`config.mk`:
```
export PLATFORM = ihp-sg13g2
export DESIGN_NAME = iguana_reg_watchdog
export DESIGN_NICKNAME = d
export VERILOG_FILES = /design/src/rtl/iguana_pkg.sv /design/src/rtl/iguana_reg_watchdog.sv
export SDC_FILE = /design/constraint.sdc
export NUM_CORES = 1
export LEC_CHECK = 0
export ABC_AREA = 1
export BUFFER_PORTS_ARGS = -buffer_cell sg13g2_buf_4
export CORE_AREA = 20 20 182 185
export CTS_BUF_LIST = sg13g2_buf_8
export DETAILED_ROUTE_END_ITERATION = 7
export DIE_AREA = 0 0 202 205
export PLACE_DENSITY = 0.78
export SYNTH_ARGS = -nofsm -noshare
export SYNTH_HDL_FRONTEND = slang
export SYNTH_SLANG_ARGS = --single-unit
```
`constraint.sdc`:
```
create_clock -name clk_i -period 2.29 [get_ports clk_i]
set_input_delay 0.458 -clock clk_i [delete_from_list [all_inputs] [get_ports clk_i]]
set_output_delay 0.458 -clock clk_i [all_outputs]
set_load 0.05 [all_outputs]
```
`src/rtl/iguana_pkg.sv`:
```
// Shared Iguana SoC definitions: HyperBus register-slot placement and regbus request/response types.
package iguana_pkg;

  localparam int unsigned IguanaRegAddrWidth = 48;
  localparam int unsigned IguanaRegDataWidth = 32;

  localparam logic [IguanaRegAddrWidth-1:0] RegOutHyperBusBase = 48'h0000_2000_2000;
  localparam logic [IguanaRegAddrWidth-1:0] RegOutHyperBusSize = 48'h0000_0000_1000;
  localparam int unsigned                   IguanaRegWdtTimeout = 256;

  typedef struct packed {
    logic [IguanaRegAddrWidth-1:0]   addr;
    logic                            write;
    logic [IguanaRegDataWidth-1:0]   wdata;
    logic [IguanaRegDataWidth/8-1:0] wstrb;
    logic                            valid;
  } iguana_reg_req_t;

  typedef struct packed {
    logic [IguanaRegDataWidth-1:0] rdata;
    logic                          error;
    logic                          ready;
  } iguana_reg_rsp_t;

  function automatic logic word_aligned(input logic [1:0] addr_lsb);
    return (addr_lsb == 2'b00);
  endfunction

endpackage

```
`src/rtl/iguana_reg_watchdog.sv`:
```
// Regbus guard in front of the HyperBus config slave: decode errors for foreign or misaligned
// addresses, and a timeout answer plus downstream drain when the slave stalls.
module iguana_reg_watchdog
  import iguana_pkg::*;
#(
  parameter int unsigned          AddrWidth     = IguanaRegAddrWidth,
  parameter int unsigned          DataWidth     = IguanaRegDataWidth,
  parameter logic [AddrWidth-1:0] RegionBase    = RegOutHyperBusBase,
  parameter logic [AddrWidth-1:0] RegionSize    = RegOutHyperBusSize,
  parameter int unsigned          TimeoutCycles = IguanaRegWdtTimeout,
  parameter type                  reg_req_t     = iguana_reg_req_t,
  parameter type                  reg_rsp_t     = iguana_reg_rsp_t
) (
  input  logic       clk_i,
  input  logic       rst_i,
  input  reg_req_t   slv_req_i,
  output reg_rsp_t   slv_rsp_o,
  output reg_req_t   mst_req_o,
  input  reg_rsp_t   mst_rsp_i,
  input  logic       clear_i,
  output logic       timeout_o,
  output logic       decerr_o,
  output logic [7:0] timeout_cnt_o,
  output logic       busy_o
);

  typedef enum logic [1:0] {
    IDLE    = 2'd0,
    DEC_ERR = 2'd1,
    TO_RSP  = 2'd2,
    DRAIN   = 2'd3
  } state_e;

  localparam int unsigned        WaitW     = $clog2(TimeoutCycles);
  localparam logic [WaitW-1:0]   WaitLast  = WaitW'(TimeoutCycles - 1);
  // One extra bit so a region ending at the top of the address space cannot wrap.
  localparam logic [AddrWidth:0] RegionLo  = {1'b0, RegionBase};
  localparam logic [AddrWidth:0] RegionEnd = {1'b0, RegionBase} + {1'b0, RegionSize};

  state_e           state_r;
  logic [WaitW-1:0] wait_cnt_r;
  reg_req_t         latched_r;
  logic             timeout_r;
  logic             decerr_r;
  logic             busy_r;
  logic [7:0]       timeout_cnt_r;
  logic [AddrWidth:0] addr_ext_s;
  logic             in_range_s;

  assign addr_ext_s = {1'b0, slv_req_i.addr};
  assign in_range_s = (addr_ext_s >= RegionLo) && (addr_ext_s < RegionEnd)
                      && word_aligned(slv_req_i.addr[1:0]);

  // Request/response steering: passthrough only in IDLE for in-range requests
  always_comb begin
    mst_req_o = '0;
    slv_rsp_o = '0;
    case (state_r)
      IDLE: begin
        if (slv_req_i.valid && in_range_s) begin
          mst_req_o = slv_req_i;
          slv_rsp_o = mst_rsp_i;
        end else begin
          mst_req_o = '0;
          slv_rsp_o = '0;
        end
      end
      DEC_ERR: begin
        slv_rsp_o.ready = 1'b1;
        slv_rsp_o.error = 1'b1;
        slv_rsp_o.rdata = {DataWidth{1'b0}};
      end
      TO_RSP: begin
        mst_req_o       = latched_r;
        mst_req_o.valid = 1'b1;
        slv_rsp_o.ready = 1'b1;
        slv_rsp_o.error = 1'b1;
        slv_rsp_o.rdata = {DataWidth{1'b0}};
      end
      DRAIN: begin
        mst_req_o       = latched_r;
        mst_req_o.valid = 1'b1;
      end
      default: begin
        mst_req_o = '0;
        slv_rsp_o = '0;
      end
    endcase
  end

  // Transfer sequencing, slave wait counting, request latch and status flags
  always_ff @(posedge clk_i or posedge rst_i) begin
    if (rst_i) begin
      state_r    <= IDLE;
      wait_cnt_r <= '0;
      latched_r  <= '0;
      timeout_r  <= 1'b0;
      decerr_r   <= 1'b0;
      busy_r     <= 1'b0;
    end else begin
      timeout_r <= 1'b0;
      decerr_r  <= 1'b0;
      case (state_r)
        IDLE: begin
          if (slv_req_i.valid && !in_range_s) begin
            state_r    <= DEC_ERR;
            decerr_r   <= 1'b1;
            busy_r     <= 1'b1;
            wait_cnt_r <= '0;
          end else if (slv_req_i.valid && !mst_rsp_i.ready) begin
            // A ready arriving in the last waiting cycle takes the branch below instead.
            if (wait_cnt_r == WaitLast) begin
              latched_r  <= slv_req_i;
              state_r    <= TO_RSP;
              timeout_r  <= 1'b1;
              busy_r     <= 1'b1;
              wait_cnt_r <= '0;
            end else begin
              wait_cnt_r <= wait_cnt_r + WaitW'(1);
              busy_r     <= 1'b0;
            end
          end else begin
            wait_cnt_r <= '0;
            busy_r     <= 1'b0;
          end
        end
        DEC_ERR: begin
          state_r <= IDLE;
          busy_r  <= 1'b0;
        end
        TO_RSP: begin
          if (mst_rsp_i.ready) begin
            state_r <= IDLE;
            busy_r  <= 1'b0;
          end else begin
            state_r <= DRAIN;
            busy_r  <= 1'b1;
          end
        end
        DRAIN: begin
          if (mst_rsp_i.ready) begin
            state_r <= IDLE;
            busy_r  <= 1'b0;
          end else begin
            state_r <= DRAIN;
            busy_r  <= 1'b1;
          end
        end
        default: begin
          state_r    <= IDLE;
          wait_cnt_r <= '0;
          busy_r     <= 1'b0;
        end
      endcase
    end
  end

  // Saturating timeout counter; a clear landing on a timeout keeps that timeout
  always_ff @(posedge clk_i or posedge rst_i) begin
    if (rst_i) begin
      timeout_cnt_r <= 8'd0;
    end else if (clear_i) begin
      timeout_cnt_r <= (state_r == TO_RSP) ? 8'd1 : 8'd0;
    end else if ((state_r == TO_RSP) && (timeout_cnt_r != 8'hFF)) begin
      timeout_cnt_r <= timeout_cnt_r + 8'd1;
    end else begin
      timeout_cnt_r <= timeout_cnt_r;
    end
  end

  assign timeout_o     = timeout_r;
  assign decerr_o      = decerr_r;
  assign busy_o        = busy_r;
  assign timeout_cnt_o = timeout_cnt_r;

endmodule

```
* After elaboration in Yosys (flattened, before gate mapping) *
Cells that the tools add are included.
W data, S select, Z words.

storage, ports and cells
  register bits = 106
  input port bits = 123
  word-level logic and storage cells = 61

cells by class
  add/sub/neg operators = 2
  magnitude comparators = 2
  equality and inequality tests = 7
  muxes and demuxes = 24
  bitwise gates (word level) = 1
  reductions and logical operators = 15

operator list
  kind                    count
  $pmux W86 S2            1
  $mux W86                1
  $pmux W34 S2            1
  $ge A48 B30 Y1 const B  1
  $lt A48 B30 Y1 const B  1
  $mux W8                 5
  $mux W34                1
  $add A8 B1 Y8 const B   2
  $mux W1                 9
  $eq A8 B8 Y1 const B    1
  $mux W2                 4
  $ne A8 B8 Y1 const B    1
  $logic_and A1 B1 Y1     6
  $ne A3 B3 Y1 const B    2
  $pmux W2 S3             1
  $eq A2 B2 Y1 const B    2
  $logic_not A2 Y1        2
  $reduce_and A4 Y1       1
  $reduce_or A2 Y1        2
  $pmux W1 S3             1
  $eq A2 B1 Y1 const B    1
  $logic_not A1 Y1        2
  $reduce_and A2 Y1       1
  $reduce_bool A2 Y1      1
  $not A1 Y1              1

* Logic depth before layout (Yosys ltp) *
Gate-level depths: netlist of the first run.

  depth after elaboration = 7
  gate-level depth with buffers = 13
  mapped depth without buffers = 10

* Worst setup path after synthesis of the first run *
No wires, ideal clock.

  path kind = input port to output port
  from = in slv_req_i[52] (netlist bit)
  to = out slv_rsp_o[26] (netlist bit)
  arrival = 1.457 ns
  data required time = 1.832 ns
  setup slack = 0.375 ns
  stages = 9
  path buffers = 2
  cell sequence = or2_1 > nor3_1 > nor2b_2 > nand2_2 > nor3_2 > buf_8 > inv_4 > buf_4 > nor2b_1

RTL lines
  what                RTL line                   text
  start: declaration  iguana_reg_watchdog.sv:16  input reg_req_t slv_req_i,
  end: declaration    iguana_reg_watchdog.sv:17  output reg_rsp_t slv_rsp_o,

==> results of run 1 <==
## area by class of cell
class,count,area share
Sequential cell,106,0.360
Timing Repair Buffer,332,0.298
Multi-Input combinational cell,520,0.289
Clock buffer,17,0.0278
Inverter,56,0.0228
Clock inverter,6,0.00226
## cell usage in the layout, fill, tap and decap left out
| cell type | count |
|---|---|
| nand3_1 | 58 |
| buf_8 | 18 |
| buf_2 | 5 |
| buf_4 | 257 |
| inv_8 | 1 |
| nor3_1 | 8 |
| o21ai_1 | 7 |
| nor2_1 | 36 |
| nand2_2 | 6 |
| dfrbpq_1 | 106 |
| nor3_2 | 2 |
| nor2_2 | 3 |
| nand2b_1 | 6 |
| inv_4 | 1 |
| xnor2_1 | 5 |
| and3_1 | 1 |
| or2_1 | 1 |
| buf_1 | 69 |
| a21oi_1 | 6 |
| nor2b_1 | 71 |
| inv_2 | 3 |
| inv_1 | 57 |
| nand4_1 | 3 |
| nor2b_2 | 1 |
| nand2_1 | 306 |
## synthesized netlist by cell type
| cell | n |
|---|---|
| nand3_1 | 58 |
| nand2_2 | 6 |
| nor2b_2 | 1 |
| dfrbpq_1 | 106 |
| buf_4 | 7 |
| nand4_1 | 3 |
| a21oi_1 | 6 |
| or2_1 | 1 |
| nand2b_1 | 6 |
| nor3_1 | 8 |
| buf_2 | 7 |
| inv_8 | 1 |
| o21ai_1 | 7 |
| buf_1 | 10 |
| buf_8 | 16 |
| nor2b_1 | 71 |
| inv_1 | 52 |
| xnor2_1 | 5 |
| and3_1 | 1 |
| nand2_1 | 306 |
| nor2_2 | 3 |
| inv_2 | 2 |
| nor2_1 | 36 |
| inv_4 | 1 |
| nor3_2 | 2 |
## flip-flops by register name, indices dropped and copies added (netlist names)
| register | count |
|---|---|
| latched_r | 85 |
| timeout_cnt_o | 8 |
| wait_cnt_r | 8 |
| state_r | 2 |
| busy_o | 1 |
| decerr_o | 1 |
| timeout_o | 1 |
## metrics by stage
| stage | util | setup slack, ns | hold slack (ns) | std cells |
|---|---|---|---|---|
| 5_1_grt | 0.562 | 0.0250 | 0.281 | 1037 |
| 6_report | 0.562 | 0.175 | 0.273 | 1037 |
| 3_3_place_gp | 0.543 | 0.145 | 0.266 | 1013 |
| 3_5_place_dp | 0.543 | 0.112 | 0.268 | 1013 |
| 2_1_floorplan | - | 0.375 | 0.255 | 722 |
| 4_1_cts | 0.560 | 0.109 | 0.276 | 1036 |
## repair_timing
| action | in CTS | in global routing |
|---|---|---|
| resized for setup | 0 | 3 |
| setup buffers | 0 | 1 |
| hold buffers | 0 | 0 |
| endpoints found under the hold margin | 0 | 0 |
| endpoints found under the setup margin | 0 | 15 |
## routing by layer
layer   global-route usage  wire [um]
Metal5                   0          0
Metal4            0.000753        255
Metal3               0.126      10700
Metal2               0.196      13600
## worst max-delay path: cells and delay by family
kind	cells	cell delay (ns)
simple gates	9	0.66
buf+inv	5	0.55
## final timing paths
check / end / slack (ns) / start
worst max-delay path: mst_req_o[27] / 0.18 / slv_req_i[54]
worst min-delay path: latched_r[70] / 0.27 / latched_r[70]
worst max register to register: latched_r[32] / 0.65 / wait_cnt_r[0]
worst min register to register: latched_r[70] / 0.27 / latched_r[70]
max in group asynchronous: latched_r[58] / 1.21 / rst_i
min in group asynchronous: latched_r[51] / 0.49 / rst_i
## kinds of logic (layout without fill, tap and decap cells)
logic type / count (synthesis) / count (layout) / share of synthesized area
AO/OA/AOI/OAI: 13 / 13 / 0.0114
XOR/XNOR: 5 / 5 / 0.00704
buffers and inverters: 96 / 411 / 0.0914
flip-flops: 106 / 106 / 0.504
AND/OR/NAND/NOR: 502 / 502 / 0.386
## power by group through the flow
stage | Combinational, mW | Clock [mW] | Sequential (mW)
after global placement | 0.233 | 0 | 2.54
after CTS | 0.236 | 1.01 | 2.52
final | 0.234 | 0.990 | 2.52
after global routing | 0.251 | 1.07 | 2.52
after detailed placement | 0.235 | 0 | 2.54
after floorplan | 0.0671 | 0 | 2.56
==> results.cfg, run 1 <==
[finish]
syn2layout_area_growth_pct = 40.0
multi_input_area_mm2 = 0.00417
diodes = 0
ff_latch_area_mm2 = 0.00519
drive_gt1_frac = 0.286
fillers = 1463
fin_area_mm2 = 0.0144
nNetsFinal = 1156

[worst_setup_path]
cpPeakStageDelay_ns = 0.15
crit_path_cell_trace = buf_4 > nor2_1 > nand2_1 > nor2_1 > nand2_1 > nor2b_2 > nand2_2 > nor3_2 > buf_8 > buf_4 > buf_1 > nand2_1 > nand2_1 > buf_4
worst_path_most_repeated_cell = nand2_1
ff2ff_path_depth = 11
cp_max_fo = 8
critPathCaptureType = primary output
start_kind = input pin
slowest_stage = buf_1
worst_ep_required_time_ns = 1.83
cp.arrival_ns = 1.66
path_class = in -> out

[sta]
period_needed_ns = 2.11
relSlewSlack = 0.872
fmax_mhz = 473
hold_viol_final = 0
fin_crit_sh = 0.923
finalSetupTns_ns = 0
fanout_violations = 1
slew_violations = 0
worst_pin_slew_ns = 0.322
finClkSkew_ns = 0.00640
rsz0062_at_grt = false
setup_viol = 0

[synthesis]
syn-num-nets = 845
synth_area_mm2 = 0.0103
synth_cells = 722
synth.top_cell.area_share = 0.504
synth_top_area_cell = dfrbpq_1
avgSynthCellArea_um2 = 14.3
synth-seq-cells = 106
yosys.cell_types.count = 25
yosys_warnings = 1
yosys-top-cells-area = dfrbpq_1 (50%), nand2_1 (22%), nor2b_1 (6.3%)
ys_seq_area_frac = 0.504

[routing]
ant_nets = 0
first_pass_iters = 4
drt_wl_total_mm = 24.6
num_vias = 5197
via_per_inst = 5.01
drcViolationCount = 0
drt_iter0_markers = 177
post_drt_wl_per_cell_um = 23.7

[die]
rows = 42
floorplan.initialDensity = 0.401
die_h_um = 205
die_w_um = 202
dieArea_mm2 = 0.0414
io_pins = 254
core_area_mm2 = 0.0257
tap-cell-count = 0

[global_route]
grt_pass1_wl_mm = 37.3
grt_max_degree = 17
overflow = 0
grt_pass1_vias = 5660
grtUsageTotal = 0.0787
antenna_found_initial = 0

[flow_run]
maxCapViolCount = 0

[status]
violations = fanout limit
status = complete, but fails checks

[placed_design]
gp_congestion = 0.590
hpwl_mm = 20.9
dpl_cell_area_mm2 = 0.0140
io_buffers = 253

[power_and_ir_drop]
p_total_mw = 3.74
p_leak_nw = 804
pwr-share-clk = 0.264
power_switching_mw = 0.544
power.share.sequential = 0.673
power_switching_share = 0.145
ir_drop_v = 0.00454
p_int_mw = 3.20
pwr-share-comb = 0.063
power_density_mw_per_mm2 = 259

[min_path]
hold_class = reg -> reg
holdPathStages = 1

[clocking]
cts_tree = built
cts_root_buffer = buf_8
cts.path.max_buffers = 2
path_clk_slew_ns = 0.03
clk_latency_ns = 0.23
cts_htree_levels = 4
clock_sinks = 106
numCtsBuffers = 17
No activity file was read; power rests on OpenSTA's default activity.
==> inputs of run 2 (changes only) <==
--- a/config.mk
+++ b/config.mk
@@ -12,6 +12,7 @@
 export DETAILED_ROUTE_END_ITERATION = 7
 export DIE_AREA = 0 0 202 205
 export PLACE_DENSITY = 0.78
+export RECOVER_POWER = 100
 export SYNTH_ARGS = -nofsm -noshare
 export SYNTH_HDL_FRONTEND = slang
 export SYNTH_SLANG_ARGS = --single-unit
==> results.cfg, run 2 (synthesis results as in run 1) <==
[status]
status = complete, but fails checks
violations = fanout limit

[sta]
worst_pin_slew_ns = 0.324
fmax_mhz = 464
relSlewSlack = 0.871
finalSetupTns_ns = 0
hold_viol_final = 0
fanout_violations = 1
finClkSkew_ns = 0.00604
slew_violations = 0
setup_viol = 0
fin_crit_sh = 0.940
rsz0062_at_grt = false
period_needed_ns = 2.15

[finish]
fin_area_mm2 = 0.0136
drive_gt1_frac = 0.210
final_core_utilization = 0.529
top_register = latched_r
largest_register_ffs = 85
final_common_cell = nand2_1
layout_common_cells = nand2_1 (311), buf_1 (141), buf_4 (130)
nNetsFinal = 1156
diodes = 0
fin_cells = 1037
syn2layout_area_growth_pct = 31.9

[min_path]
hold_class = reg -> reg
min_from = latched_r[70]
holdPathStages = 1
hold_path_end = latched_r[70]

[die]
die_w_um = 202
floorplan.initialDensity = 0.401
tap-cell-count = 0
die_h_um = 205
dieArea_mm2 = 0.0414
io_pins = 254
core_area_mm2 = 0.0257
rows = 42

[routing]
num_vias = 5209
drcViolationCount = 0
wl_metal4_um = 231
first_pass_iters = 4
dr_wl_metal3_mm = 10.7
drt_wl_total_mm = 24.6
via_per_inst = 5.02
drt_iter0_markers = 153
post_drt_wl_per_cell_um = 23.7
ant_nets = 0
metal2Wirelength_mm = 13.6
topRoutingLayerUsed = Metal4

[power_and_ir_drop]
p_leak_nw = 817
power_density_mw_per_mm2 = 275
p_total_mw = 3.73
ir_drop_v = 0.00449

[worst_setup_path]
path_buf_inv = 5
cp_num_cells = 14
rr_startpoint = wait_cnt_r[0]
worst_path_most_repeated_cell = nand2_1
slowest_stage = buf_2
cpPeakStageDelay_ns = 0.15
crit_path_cell_trace = buf_4 > nor2_1 > nand2_1 > nor2_1 > nand2_1 > nor2b_2 > nand2_1 > nor3_2 > buf_8 > buf_4 > buf_1 > nand2_1 > nand2_1 > buf_2
crit_family = simple AND/OR/NAND/NOR gates
critPathCaptureType = primary output
r2r_end = latched_r[32]
start_kind = input pin
cp.arrival_ns = 1.70
cp_max_fo = 8
ff2ff_path_depth = 11
path_class = in -> out
worst_ep_required_time_ns = 1.83
rrSetupSlack_ns = 0.55

[global_route]
grt_pass1_vias = 5660
overflow = 0
grt_max_degree = 17
grt_pass1_wl_mm = 37.3
grtUsageTotal = 0.0787
antenna_found_initial = 0

[clocking]
cts_htree_levels = 4
path_clk_slew_ns = 0.03
numCtsBuffers = 17
clock_sinks = 106
cts_root_buffer = buf_8
cts_tree = built
clk_latency_ns = 0.23
cts.path.max_buffers = 2

[placed_design]
gp_congestion = 0.590
hpwl_mm = 20.9
dpl_cell_area_mm2 = 0.0140
io_buffers = 253
placed_cells = 1013

[flow_run]
maxCapViolCount = 0
==> run 2: timing repair <==
action / CTS / global route
endpoints found under the setup margin: 0 / 15
setup buffers: 0 / 1
gates resized for setup: 0 / 3
hold buffers: 0 / 0
==> run 2: power by group <==
| part | switching [mW] | total, mW | internal [mW] |
|---|---|---|---|
| registers | 0.00769 | 2.52 | 2.51 |
| logic | 0.0953 | 0.226 | 0.131 |
| clock network | 0.437 | 0.987 | 0.549 |
| total | 0.540 | 3.73 | 3.19 |
==> run 2: worst max path at each step <==
| stage | startpoint | to | slack (ns) |
|---|---|---|---|
| after floorplan | slv_req_i[52] | slv_rsp_o[26] | 0.37 |
| after global placement | slv_req_i[39] | mst_req_o[49] | 0.14 |
| after detailed placement | slv_req_i[54] | mst_req_o[49] | 0.11 |
| after CTS | slv_req_i[54] | mst_req_o[49] | 0.11 |
| after global routing | slv_req_i[70] | mst_req_o[34] | 0.01 |
| final | slv_req_i[54] | mst_req_o[30] | 0.14 |
==> run 2: final cells by class <==
| cell class | instances | area [um^2] |
|---|---|---|
| clock inverter | 6 | 32.7 |
| inverter | 56 | 327 |
| clock buffer | 17 | 401 |
| timing repair buffer | 332 | 3480 |
| multi-input combinational | 520 | 4150 |
| sequential | 106 | 5190 |
| fill | 1577 | 12100 |
==> run 2: routing by layer <==
layer	vias to the layer above	GRT usage
Metal1	2906	-
Metal2	2265	0.196
Metal3	38	0.126
Metal4	0	0.000753
Metal5	-	0
==> run 2: stage by stage <==
step                hold WS (ns)  worst slack (ns)
floorplan                  0.255             0.375
global placement           0.266             0.145
detailed placement         0.268             0.112
CTS                        0.276             0.109
global route               0.281            0.0136
finish                     0.273             0.137
